==> src/rtl/data_arb_pkg.sv <==
// Shared types for the data-memory arbiter: FSM states, bus owners and
// memory strobe encoding.
package data_arb_pkg;

  typedef enum logic [1:0] {
    ST_IDLE  = 2'd0,
    ST_ISSUE = 2'd1,
    ST_WAIT  = 2'd2,
    ST_DONE  = 2'd3
  } state_e;

  typedef enum logic {
    OWN_CPU = 1'b0,
    OWN_DMA = 1'b1
  } owner_e;

  // Strobe bit 0 drives memread, bit 1 drives memwrite.
  localparam logic [1:0] STROBE_NONE  = 2'b00;
  localparam logic [1:0] STROBE_READ  = 2'b01;
  localparam logic [1:0] STROBE_WRITE = 2'b10;

  function automatic logic [1:0] strobe_for(input logic we);
    return we ? STROBE_WRITE : STROBE_READ;
  endfunction

endpackage

==> src/rtl/data_arb_pick.sv <==
// Grant selection between CPU and DMA. Round-robin on last owner when
// DATA_ARB_ROUND_ROBIN_EN is defined, otherwise fixed CPU priority.
module data_arb_pick
  import data_arb_pkg::*;
(
  input  logic   cpu_req_i,
  input  logic   dma_req_i,
  output owner_e grant_o
`ifdef DATA_ARB_ROUND_ROBIN_EN
  ,
  input  owner_e last_i
`endif
);

`ifdef DATA_ARB_ROUND_ROBIN_EN
  // Under contention the master that did not win last time gets the port.
  always_comb begin
    grant_o = OWN_CPU;
    if (cpu_req_i && dma_req_i) begin
      grant_o = (last_i == OWN_CPU) ? OWN_DMA : OWN_CPU;
    end else if (dma_req_i) begin
      grant_o = OWN_DMA;
    end else begin
      grant_o = OWN_CPU;
    end
  end
`else
  // CPU always wins; DMA only gets the port when the CPU is quiet.
  always_comb begin
    grant_o = OWN_CPU;
    if (cpu_req_i) begin
      grant_o = OWN_CPU;
    end else if (dma_req_i) begin
      grant_o = OWN_DMA;
    end else begin
      grant_o = OWN_CPU;
    end
  end
`endif

endmodule

==> src/rtl/data_mem_arbiter.sv <==
// Serialises CPU and DMA accesses onto one data-memory port with a busy
// watchdog. Define DATA_ARB_ROUND_ROBIN_EN for round-robin arbitration.
module data_mem_arbiter
  import data_arb_pkg::*;
#(
  parameter int unsigned ADDR_W   = 32,
  parameter int unsigned DATA_W   = 32,
  parameter int unsigned MAX_WAIT = 15
) (
  input  logic              clk,
  input  logic              rst_n,
  input  logic              cpu_req_i,
  input  logic              cpu_we_i,
  input  logic [ADDR_W-1:0] cpu_addr_i,
  input  logic [DATA_W-1:0] cpu_wdata_i,
  input  logic [3:0]        cpu_sign_mask_i,
  output logic [DATA_W-1:0] cpu_rdata_o,
  output logic              cpu_stall_o,
  input  logic              dma_req_i,
  input  logic              dma_we_i,
  input  logic [ADDR_W-1:0] dma_addr_i,
  input  logic [DATA_W-1:0] dma_wdata_i,
  input  logic [3:0]        dma_sign_mask_i,
  output logic [DATA_W-1:0] dma_rdata_o,
  output logic              dma_ack_o,
  output logic [ADDR_W-1:0] mem_addr_o,
  output logic [DATA_W-1:0] mem_wdata_o,
  output logic [3:0]        mem_sign_mask_o,
  output logic              mem_memread_o,
  output logic              mem_memwrite_o,
  input  logic [DATA_W-1:0] mem_read_data_i,
  input  logic              mem_busy_i,
  output logic              err_timeout_o
);

  localparam int unsigned CNT_W = $clog2(MAX_WAIT + 1);

  state_e              state_q, state_d;
  owner_e              owner_q, owner_d;
  owner_e              grant_s;
  logic                we_q, we_d;
  logic [ADDR_W-1:0]   addr_q, addr_d;
  logic [DATA_W-1:0]   wdata_q, wdata_d;
  logic [3:0]          mask_q, mask_d;
  logic [CNT_W-1:0]    cnt_q, cnt_d;
  logic [CNT_W-1:0]    cnt_inc_s;
  logic [DATA_W-1:0]   cpu_rdata_q, cpu_rdata_d;
  logic [DATA_W-1:0]   dma_rdata_q, dma_rdata_d;
  logic                err_q, err_d;
  logic                active_s;
  logic [1:0]          strobe_s;
`ifdef DATA_ARB_ROUND_ROBIN_EN
  owner_e              last_q, last_d;
`endif

  data_arb_pick u_pick (
    .cpu_req_i (cpu_req_i),
    .dma_req_i (dma_req_i),
    .grant_o   (grant_s)
`ifdef DATA_ARB_ROUND_ROBIN_EN
    ,
    .last_i    (last_q)
`endif
  );

  assign cnt_inc_s = cnt_q + CNT_W'(1);

  // Next-state logic: latch the winner in IDLE, watch busy in WAIT.
  always_comb begin
    state_d     = state_q;
    owner_d     = owner_q;
    we_d        = we_q;
    addr_d      = addr_q;
    wdata_d     = wdata_q;
    mask_d      = mask_q;
    cnt_d       = cnt_q;
    cpu_rdata_d = cpu_rdata_q;
    dma_rdata_d = dma_rdata_q;
    err_d       = err_q;
`ifdef DATA_ARB_ROUND_ROBIN_EN
    last_d      = last_q;
`endif
    case (state_q)
      ST_IDLE: begin
        if (cpu_req_i || dma_req_i) begin
          owner_d = grant_s;
          cnt_d   = '0;
          state_d = ST_ISSUE;
          if (grant_s == OWN_CPU) begin
            we_d    = cpu_we_i;
            addr_d  = cpu_addr_i;
            wdata_d = cpu_wdata_i;
            mask_d  = cpu_sign_mask_i;
          end else begin
            we_d    = dma_we_i;
            addr_d  = dma_addr_i;
            wdata_d = dma_wdata_i;
            mask_d  = dma_sign_mask_i;
          end
        end else begin
          state_d = ST_IDLE;
        end
      end
      ST_ISSUE: begin
        state_d = ST_WAIT;
      end
      ST_WAIT: begin
        if (!mem_busy_i) begin
          state_d = ST_DONE;
          if (owner_q == OWN_CPU) begin
            cpu_rdata_d = mem_read_data_i;
          end else begin
            dma_rdata_d = mem_read_data_i;
          end
        end else if (cnt_inc_s == CNT_W'(MAX_WAIT)) begin
          // Watchdog expiry: finish the access with zero data and flag it.
          cnt_d   = cnt_inc_s;
          state_d = ST_DONE;
          err_d   = 1'b1;
          if (owner_q == OWN_CPU) begin
            cpu_rdata_d = '0;
          end else begin
            dma_rdata_d = '0;
          end
        end else begin
          cnt_d = cnt_inc_s;
        end
      end
      ST_DONE: begin
        state_d = ST_IDLE;
`ifdef DATA_ARB_ROUND_ROBIN_EN
        last_d  = owner_q;
`endif
      end
      default: begin
        state_d = ST_IDLE;
      end
    endcase
  end

  // State and datapath registers.
  always_ff @(posedge clk or negedge rst_n) begin
    if (!rst_n) begin
      state_q     <= ST_IDLE;
      owner_q     <= OWN_CPU;
      we_q        <= 1'b0;
      addr_q      <= '0;
      wdata_q     <= '0;
      mask_q      <= 4'h0;
      cnt_q       <= '0;
      cpu_rdata_q <= '0;
      dma_rdata_q <= '0;
      err_q       <= 1'b0;
`ifdef DATA_ARB_ROUND_ROBIN_EN
      last_q      <= OWN_DMA;
`endif
    end else begin
      state_q     <= state_d;
      owner_q     <= owner_d;
      we_q        <= we_d;
      addr_q      <= addr_d;
      wdata_q     <= wdata_d;
      mask_q      <= mask_d;
      cnt_q       <= cnt_d;
      cpu_rdata_q <= cpu_rdata_d;
      dma_rdata_q <= dma_rdata_d;
      err_q       <= err_d;
`ifdef DATA_ARB_ROUND_ROBIN_EN
      last_q      <= last_d;
`endif
    end
  end

  // Memory-side outputs are decoded from registers only, so an async reset
  // drops the strobes immediately.
  assign active_s        = (state_q == ST_ISSUE) || (state_q == ST_WAIT);
  assign strobe_s        = active_s ? strobe_for(we_q) : STROBE_NONE;
  assign mem_memread_o   = strobe_s[0];
  assign mem_memwrite_o  = strobe_s[1];
  assign mem_addr_o      = active_s ? addr_q  : '0;
  assign mem_wdata_o     = active_s ? wdata_q : '0;
  assign mem_sign_mask_o = active_s ? mask_q  : 4'h0;

  assign cpu_rdata_o   = cpu_rdata_q;
  assign dma_rdata_o   = dma_rdata_q;
  assign err_timeout_o = err_q;
  assign dma_ack_o     = (state_q == ST_DONE) && (owner_q == OWN_DMA);
  assign cpu_stall_o   = cpu_req_i & ~((state_q == ST_DONE) && (owner_q == OWN_CPU));

endmodule

==> config.mk <==
export PLATFORM = ihp-sg13g2
export DESIGN_NAME = data_mem_arbiter
export DESIGN_NICKNAME = d
export VERILOG_FILES = /design/src/rtl/data_arb_pkg.sv /design/src/rtl/data_arb_pick.sv /design/src/rtl/data_mem_arbiter.sv
export SDC_FILE = /design/constraint.sdc
export NUM_CORES = 1
export LEC_CHECK = 0
export BUFFER_PORTS_ARGS = -buffer_cell sg13g2_buf_2
export CORE_MARGIN = 25
export CORE_UTILIZATION = 45
export CTS_CLUSTER_SIZE = 4
export DETAILED_ROUTE_END_ITERATION = 6
export PLACE_DENSITY = 0.75
export SLEW_MARGIN = 20
export SYNTH_ARGS = -nofsm -noshare
export SYNTH_HDL_FRONTEND = slang
export SYNTH_SLANG_ARGS = --single-unit
==> constraint.sdc <==
create_clock -name clk -period 1.05 [get_ports clk]
set_input_delay 0.2625 -clock clk [delete_from_list [all_inputs] [get_ports clk]]
set_output_delay 0.2625 -clock clk [all_outputs]
set_load 0.005 [all_outputs]
==> results of run 1 <==
## worst register-to-register path: cells and delay by family (launching register included)
kind	cells	stage delay, ns
and+or+nand+nor	2	0.23
AOI/OAI and AO/OA	2	0.34
buffers and inverters	3	0.28
DFF	1	0.19
## placed cells by master (no fill, tap or decap), drive strengths merged
cell type,count
or2,1
dfrbpq,141
nor3,2
a21o,66
and2,69
nand3,9
inv,16
nand2,4
a21oi,141
nand2b,35
xor2,2
nand4,1
nor2b,73
nor2,136
and3,1
buf,514
o21ai,5
## routing by layer
| layer | vias up | share of wire [%] | GRT usage [%] |
|---|---|---|---|
| Metal3 | 83 | 48 | 16.81 |
| Metal5 | - | 0 | 0 |
| Metal4 | 0 | 1.6 | 0 |
| Metal1 | 3521 | - | - |
| Metal2 | 3043 | 50 | 22.35 |
## worst paths after layout
check,from,to,slack [ns]
max in group asynchronous,rst_n,cpu_rdata_o[23],0.41
hold reg to reg,err_timeout_o,err_timeout_o,0.28
hold / removal,dma_wdata_i[9],wdata_q[9],0.10
setup / recovery,state_q[0],mem_addr_o[19],-0.38
min in group asynchronous,rst_n,wdata_q[1],0.20
setup reg to reg,state_q[1],cpu_rdata_o[8],-0.12
## flip-flops by register name, summed over array words and instances (netlist names), 2 cells and up
register,count
addr_q,32
cpu_rdata_o,32
dma_rdata_o,32
wdata_q,32
cnt_q,4
mask_q,4
state_q,2
## layout make-up
class	instances	share of cell area [%]
clock buffers	49	8.008
clock inverters	13	0.3767
inverters	3	0.08694
multi-input cells	545	26.52
flip-flops and latches	141	36.79
repair buffers	465	28.22
## kinds of logic after synthesis
family / share of synthesized area (%)
XOR/XNOR: 0.2324
buffers and inverters: 5.068
AO/OA/AOI/OAI: 17.31
flip-flops: 55.29
AND/OR/NAND/NOR: 22.10
## power by group through the flow
| stage | registers, mW | clock network [mW] | logic [mW] |
|---|---|---|---|
| 2_1_floorplan | 11.4 | 0 | 3.99 |
| 3_3_place_gp | 11.6 | 0 | 9.20 |
| 3_5_place_dp | 11.6 | 0 | 9.36 |
| 4_1_cts | 11.6 | 6.54 | 10.4 |
| 5_1_grt | 11.8 | 6.79 | 11.8 |
| 6_report | 11.6 | 6.47 | 10.9 |
## repair_timing
item                       CTS  global route
pin swaps                    4             2
setup endpoints to repair  150           210
setup buffers                8             3
resized for setup           47            34
## per-stage QoR
step,hold WS [ns],cells,util [%],TNS [ns]
2_1_floorplan,0.2670,750,-,-0.07048
3_3_place_gp,0.2705,1143,60.97,-3.439
3_5_place_dp,0.2759,1145,61.02,-6.451
4_1_cts,0.08290,1214,68.62,-30.42
5_1_grt,0.09037,1216,69.58,-43.46
6_report,0.1041,1216,69.58,-31.45
==> impl_metrics.toml, run 1 <==
[layout]
fillers = 1237
stdcell_area_mm2 = 0.01878
regArea_mm2 = 0.006911
num_antenna_cells = 0
multiInputGateArea_mm2 = 0.004981
nets = 1380
syn2layout_area_growth_pct = 50.33
drive_above_1_share_pct = 38.98

[pwr]
p_total_mw = 28.99
power.internal_mw = 21.74
worst_ir_drop_vdd_mv = 12.18
p_comb_share_pct = 37.7
p_seq_share_pct = 40.0
power_frac_clock_pct = 22.3
powerDensity_mw_per_mm2 = 1543
leakagePower_nw = 699.1
p_switching_mw = 7.253
p_sw_share_pct = 25.02

[sta]
max_freq_mhz = 697.3
worst_pin_slew_ns = 0.2367
rsz0062_at_grt = "yes"
finalCriticalPeriod_ns = 1.434
setup_ws_ns = -0.3841
drv_fanout = 1
finClkSkew_ns = 0.005013
slew_violations = 0
finalCritPeriodShare_pct = 136.6
hold_violations = 0
slew_headroom_pct = 90.56
finalSetupViolations = 193

[die]
initial_core_util_pct = 46.28
die_h_um = 216.6
row_count = 43
die_area_mm2 = 0.04693
num_io_pins = 312
tap_cells = 0
core-area_mm2 = 0.02699
die-width_um = 216.6

[place]
dp_hpwl_mm = 28.01
port_buffers = 311
dp_slack_ns = -0.2959
postPlaceCellArea_mm2 = 0.01647
gp_congestion = 0.6147

[clocking]
cts_buffer_depth = 3
h-tree-depth = 5
clock_tree.root_cell = "buf_8"
clkLatencyLatePin_ns = 0.37
cts_tree = "done"
cts_hold_buf = 0
path_clk_slew_ns = 0.03
clock-sinks = 141
cts_inserted_buffers = 49

[flow_run]
cap_violations = 0

[critical_path]
cp_top_family = "buffers and inverters"
crit_arrival_ns = 1.17
crit_type = "reg2out"
crit_buf_inv = 4
worst_setup_path_start_kind = "flip-flop"
crit_fanout = 7
crit_chain = "xor2_1 -> buf_8 -> buf_8 -> buf_1 -> and2_1 -> buf_2"
crit_required_ns = 0.79
cpMostUsedCell = "buf_8"
worstSetupEndpointType = "output port"
worst_path_largest_cell_delay_ns = 0.19
crit_slowest_cell = "dfrbpq_2"
reg2reg_depth = 7
cp.depth = 6

[drt]
metal4_length_um = 551
firstDrtPassIters = 4
wire_per_inst_um = 29.05
ant_nets = 0
first_iter_violations = 274
routed_wl_mm = 35.32
route.layer.metal2.wl_mm = 17.83
drc = 0
viasPerCell = 5.466
vias = 6647
wl_metal3_mm = 16.94

[synth]
synth_ff_type = "dfrbpq_1"
synth_top_cell_by_area = "dfrbpq_1"
synth.yosys.seq_area_share_pct = 55.29
ys_warn_count = 1
syn_inst = 750
synth_seq_cells = 141
ys_top_cells_by_area = "dfrbpq_1 (55%), a21oi_1 (10%), nor2_1 (7.9%)"
synth_common_cells = "a21oi_1 (141), dfrbpq_1 (141), nor2_1 (136), nor2b_1 (72), and2_1 (69)"
yosysUniqueCellTypes = 22
syn_area_per_cell_um2 = 16.66
syn-num-nets = 925
synth_top_area_share_pct = 55.29
syn_area_mm2 = 0.01249

[worst_hold_path]
min_path_cells = 3
hp-class = "in2reg"

[grt]
grt_pass1_vias = 7074
track_usage_pct = 9.663
grt_pass1_wl_mm = 51.45
grt_max_degree = 17
grt_remaining_overflow = 0
antenna_found_initial = 0

[outcome]
violations = "fanout limit, setup timing"
status = "complete, but fails checks"
Note: power is estimated with default switching activity, not from simulation.
==> run 2, diff against run 1 <==
- RECOVER_POWER: default -> 25
==> run 2 against run 1 <==
The flow still finishes with violations (fanout limit, setup timing). Global-route usage stayed put. Cell area down 0.30%. Critical endpoint unchanged. Critical path depth unchanged. Sequential share of layout area is 0.11 points higher. Wire length about the same.
==> impl_metrics.toml, run 2 (synthesis results as in run 1) <==
[drt]
ant_nets = 0
first_iter_violations = 272
firstDrtPassIters = 4
drc = 0
routed_wl_mm = 35.30
viasPerCell = 5.465
wire_per_inst_um = 29.03
vias = 6646

[critical_path]
worstSetupEndpointType = "output port"
crit_slowest_cell = "dfrbpq_2"
r2r_end = "cpu_rdata_o[8]"
crit_arrival_ns = 1.17
worst_setup_path_start_kind = "flip-flop"
regToRegSetupSlack_ns = -0.12
crit_required_ns = 0.79
reg2reg_depth = 7
crit_chain = "xor2_1 -> buf_8 -> buf_8 -> buf_1 -> and2_1 -> buf_2"
cpMostUsedCell = "buf_8"
crit_fanout = 7
crit_type = "reg2out"
timing.rr.start = "state_q[1]"
worst_path_largest_cell_delay_ns = 0.19

[die]
core-area_mm2 = 0.02699
num_io_pins = 312
tap_cells = 0
die_area_mm2 = 0.04693
die_h_um = 216.6
initial_core_util_pct = 46.28
row_count = 43
die-width_um = 216.6

[sta]
slew_headroom_pct = 90.23
finalCriticalPeriod_ns = 1.435
finClkSkew_ns = 0.005026
drv_fanout = 1
hold_violations = 0
max_freq_mhz = 697.0
finalCritPeriodShare_pct = 136.6
worst_pin_slew_ns = 0.2450
finalSetupViolations = 193
holdWs_ns = 0.1044
rsz0062_at_grt = "yes"
slew_violations = 0
setup_ws_ns = -0.3847

[clocking]
cts_buffer_depth = 3
clkLatencyLatePin_ns = 0.37
cts_inserted_buffers = 49
h-tree-depth = 5
path_clk_slew_ns = 0.03
cts_tree = "done"
cts_hold_buf = 0
clock_tree.root_cell = "buf_8"
clock-sinks = 141

[worst_hold_path]
min_path_cells = 3
hp-class = "in2reg"
min_from = "dma_wdata_i[9]"
hold_path_end = "wdata_q[9]"

[grt]
grt_remaining_overflow = 0
grt_pass1_vias = 7074
antenna_found_initial = 0
track_usage_pct = 9.663
grt_max_degree = 17
grt_pass1_wl_mm = 51.45

[pwr]
worst_ir_drop_vdd_mv = 12.19
leakagePower_nw = 700.3
powerDensity_mw_per_mm2 = 1548

[layout]
stdcell_area_mm2 = 0.01873
nets = 1380
fillers = 1243
mostFrequentLayoutCell = "buf_2"
final_cell_mix = "buf_2 (337), a21oi_1 (140), dfrbpq_1 (139), nor2_1 (135), buf_8 (84)"
num_antenna_cells = 0
syn2layout_area_growth_pct = 49.88
drive_above_1_share_pct = 38.24

[place]
gp_congestion = 0.6147
port_buffers = 311
dp_hpwl_mm = 28.01
postPlaceCellArea_mm2 = 0.01647

[flow_run]
cap_violations = 0

[outcome]
status = "complete, but fails checks"
violations = "fanout limit, setup timing"
==> run 2: cell count changes in the layout (fill, tap and decap cells not counted) <==
cell / before / now
buf_1: 52 / 61
buf_4: 8 / 6
buf_2: 342 / 337
buf_8: 86 / 84
==> run 2: how the worst max path moves through the flow <==
stage               cells after the start              end        from  slack [ns]
finish                                  6   mem_addr_o[19]  state_q[0]       -0.38
global placement                        4  dma_rdata_o[10]  mem_busy_i       -0.05
CTS                                     6    mem_memread_o  state_q[0]       -0.40
detailed placement                     10      wdata_q[19]   dma_req_i       -0.30
global route                            6   mem_addr_o[19]  state_q[1]       -0.46
floorplan                               8  cpu_rdata_o[10]  state_q[1]      -0.002
==> run 2: layer usage <==
metal   routed length [µm]  track usage (%)  part of all wire (%)
Metal5                   0                0                     0
Metal4                 491                0                   1.4
Metal2               17910            22.35                    51
Metal3               16900            16.81                    48
==> run 2: final cells by class <==
type,count,area [µm²],area share (%)
clock inverter,13,70.76,0.3779
inverter,3,16.33,0.08720
multi-input combinational,545,4981,26.60
clock buffer,49,1504,8.032
timing repair buffer,465,5244,28.00
sequential,141,6911,36.91
==> run 2: through the flow <==
step / instances / util (%) / setup TNS [ns] / setup WS, ns / power, mW
2_1_floorplan: 750 / - / -0.07048 / -0.002349 / 15.40
3_3_place_gp: 1143 / 60.97 / -3.439 / -0.05211 / 20.76
3_5_place_dp: 1145 / 61.02 / -6.451 / -0.2959 / 20.97
4_1_cts: 1214 / 68.62 / -30.42 / -0.4035 / 28.53
5_1_grt: 1216 / 69.37 / -43.46 / -0.4585 / 30.41
6_report: 1216 / 69.37 / -31.19 / -0.3847 / 28.98
==> run 2: report_power, final <==
group	switching (mW)	internal [mW]
sequential	0.850	10.8
combinational	4.49	6.43
clock	1.92	4.55
total	7.26	21.7
==> run 2: what timing repair did <==
| item | CTS | global route |
|---|---|---|
| pin swaps | 4 | 2 |
| endpoints found under the setup margin | 150 | 210 |
| setup buffers | 8 | 3 |
| gates resized for setup | 47 | 34 |
==> run 2: critical path: cells and delay by family (launching register included) <==
kind	cells	cell delay [ns]
buffers and inverters	4	0.38
DFF	1	0.19
xor gates and xnor gates	1	0.14
and+or+nand+nor	1	0.10
==> run 3, diff against run 2 <==
- PLACE_DENSITY: 0.75 -> 0.76
- SYNTH_HIERARCHICAL: default -> 1
==> run 3 against run 2 <==
The run still ends with fanout limit, setup timing unresolved. Non-clock buffer count is 3 lower. Global-route usage is 0.21 points higher. Clock skew rose by 0.0014 ns. Clock power hardly changed. Sequential share of layout area increased by 0.13 points. Combinational power is 4% lower. Synthesized area fell by 0.58%. Wire length up 1.2%. Count of clock-buffer cells in the layout is the same. Critical path type unchanged.
==> impl_metrics.toml, run 3 <==
[critical_path]
cpMostUsedCell = "buf_2"
crit_path_start = "state_q[0]"
cp_top_family = "buffers and inverters"
crit_chain = "xor2_1 -> buf_4 -> buf_2 -> and2_1 -> buf_2"
crit_fanout = 6
crit_arrival_ns = 1.18
crit_required_ns = 0.79
worstSetupEndpointType = "output port"
crit_slowest_cell = "dfrbpq_2"
worst_path_largest_cell_delay_ns = 0.19
worst_setup_path_start_kind = "flip-flop"
crit_buf_inv = 3
crit_type = "reg2out"
timing.rr.start = "state_q[0]"

[synth]
synth_common_cells = "dfrbpq_1 (141), a21oi_1 (139), nor2_1 (136), nor2b_1 (71), and2_1 (69)"
ys_top_cells_by_area = "dfrbpq_1 (56%), a21oi_1 (10%), nor2_1 (7.9%)"
yosysMostFrequentCell = "dfrbpq_1"
syn_area_mm2 = 0.01242
synth_seq_cells = 141
ys_warn_count = 4
syn-num-nets = 924
yosysUniqueCellTypes = 23
synth_ff_type = "dfrbpq_1"
synth.yosys.seq_area_share_pct = 55.61
syn_inst = 749
synth_top_cell_by_area = "dfrbpq_1"
synth_top_area_share_pct = 55.61
syn_area_per_cell_um2 = 16.58

[pwr]
p_total_mw = 28.57
p_sw_share_pct = 24.91
p_comb_share_pct = 36.7
power.internal_mw = 21.45
leakagePower_nw = 699.7
p_seq_share_pct = 40.6
p_switching_mw = 7.118
power_frac_clock_pct = 22.6
powerDensity_mw_per_mm2 = 1531
worst_ir_drop_vdd_mv = 20.84

[place]
dp.cells = 1139
dp_hpwl_mm = 28.51
port_buffers = 311
postPlaceCellArea_mm2 = 0.01648
gp_congestion = 0.5952

[drt]
route.layer.metal2.wl_mm = 19.34
firstDrtPassIters = 5
wire_per_inst_um = 29.47
metal4_length_mm = 1.245
viasPerCell = 5.567
ant_nets = 0
routed_wl_mm = 35.72
drc = 0
first_iter_violations = 397
vias = 6747
wl_metal3_mm = 15.13

[sta]
slew_violations = 0
finalSetupViolations = 204
hold_violations = 0
worst_pin_slew_ns = 0.2343
slew_headroom_pct = 90.66
finClkSkew_ns = 0.006428
rsz0062_at_grt = "yes"
max_freq_mhz = 694.5
setup_ws_ns = -0.3899
finalCritPeriodShare_pct = 137.1
holdWs_ns = 0.1131
drv_fanout = 1
finalCriticalPeriod_ns = 1.440

[layout]
syn2layout_area_growth_pct = 50.22
nets = 1376
stdcell_area_mm2 = 0.01866
final_cell_mix = "buf_2 (337), dfrbpq_1 (139), a21oi_1 (138), nor2_1 (134), buf_8 (85)"
drive_above_1_share_pct = 38.45
num_antenna_cells = 0
mostFrequentLayoutCell = "buf_2"
fin_cells = 1212

[clocking]
h-tree-depth = 5
clock_tree.root_cell = "buf_8"
cts_inserted_buffers = 49
clock-sinks = 141
cts_buffer_depth = 3
path_clk_slew_ns = 0.03
clkLatencyLatePin_ns = 0.37
cts_tree = "done"

[die]
die_h_um = 216.1
tap_cells = 0
die-width_um = 216.1
num_io_pins = 312
row_count = 43
die_area_mm2 = 0.04672
initial_core_util_pct = 46.15
core-area_mm2 = 0.02692

[grt]
antenna_found_initial = 0
grt_max_degree = 17
grt_remaining_overflow = 0
grt_pass1_vias = 6983
track_usage_pct = 9.869
grt_pass1_wl_mm = 52.27

[worst_hold_path]
min_from = "dma_sign_mask_i[0]"
hp-class = "in2reg"

[outcome]
violations = "fanout limit, setup timing"
status = "complete, but fails checks"

[flow_run]
cap_violations = 0
==> run 3: changes by cell type after synthesis <==
cell	change
mux2_1	+1
nor2b_2	+1
buf_1	+8
nor2b_1	-1
buf_8	-2
a21oi_1	-2
buf_4	-6
==> run 3: through the flow <==
| step | worst slack [ns] | utilization (%) | TNS (ns) |
|---|---|---|---|
| global route | -0.4988 | 69.32 | -52.92 |
| floorplan | 0.002402 | - | 0 |
| finish | -0.3899 | 69.32 | -37.90 |
| detailed placement | -0.1114 | 61.23 | -4.531 |
| global placement | -0.08709 | 61.23 | -2.752 |
| CTS | -0.4279 | 68.11 | -29.98 |
==> run 3: path summary, 6_finish.rpt <==
check,slack [ns],depth (start not counted),endpoint
min in group asynchronous,0.19,1,cpu_rdata_o[21]
setup / recovery,-0.39,5,mem_wdata_o[8]
setup reg to reg,-0.18,8,cpu_rdata_o[15]
hold / removal,0.11,3,mask_q[0]
hold reg to reg,0.28,2,err_timeout_o
max in group asynchronous,0.11,4,cpu_rdata_o[13]
==> run 3: per-layer routing <==
layer | track usage [%] | share of wire, %
Metal5 | 0 | 0
Metal4 | 0.3691 | 3.5
Metal3 | 15.25 | 42
Metal2 | 24.92 | 54
==> run 3: final cells by class <==
type                            count  area (µm²)
Clock buffer                       49        1504
Clock inverter                     13       70.76
Fill cell                        1242        8257
Inverter                            3       16.33
Multi-Input combinational cell    544        4981
Sequential cell                   141        6911
Timing Repair Buffer              462        5176
==> run 3: worst register-to-register path, stage delays in order, from the launching register on <==
cell	delay, ns
dfrbpq_2	0.18
buf_1	0.09
buf_8	0.08
buf_8	0.07
nor2b_2	0.10
nand2b_1	0.10
a21o_2	0.25
buf_8	0.13
a21o_1	0.11
==> run 3: kinds of logic (layout without fill, tap and decap cells) <==
kind of cell,after synthesis,in the layout,share of synthesized area [%]
simple gates,331,331,22.26
compound gates,210,210,17.27
flops,141,141,55.61
buf+inv,64,527,4.484
xor+xnor,2,2,0.2337
mux,1,1,0.1461
==> run 3: power groups by stage <==
stage                     registers, mW  clock network, mW  logic, mW
final                              11.6               6.46       10.5
after global routing               11.8               6.80       11.4
after CTS                          11.6               6.53       9.63
after detailed placement           11.6                  0       9.12
after global placement             11.6                  0       8.94
after floorplan                    11.4                  0       3.86
==> run 3: timing repair <==
action	CTS	global route
setup endpoints to repair	158	201
setup buffers	5	6
resized for setup	45	46
pin swaps	32	5
hold endpoints to repair	0	0
hold buffers	0	0
gates cloned	0	0
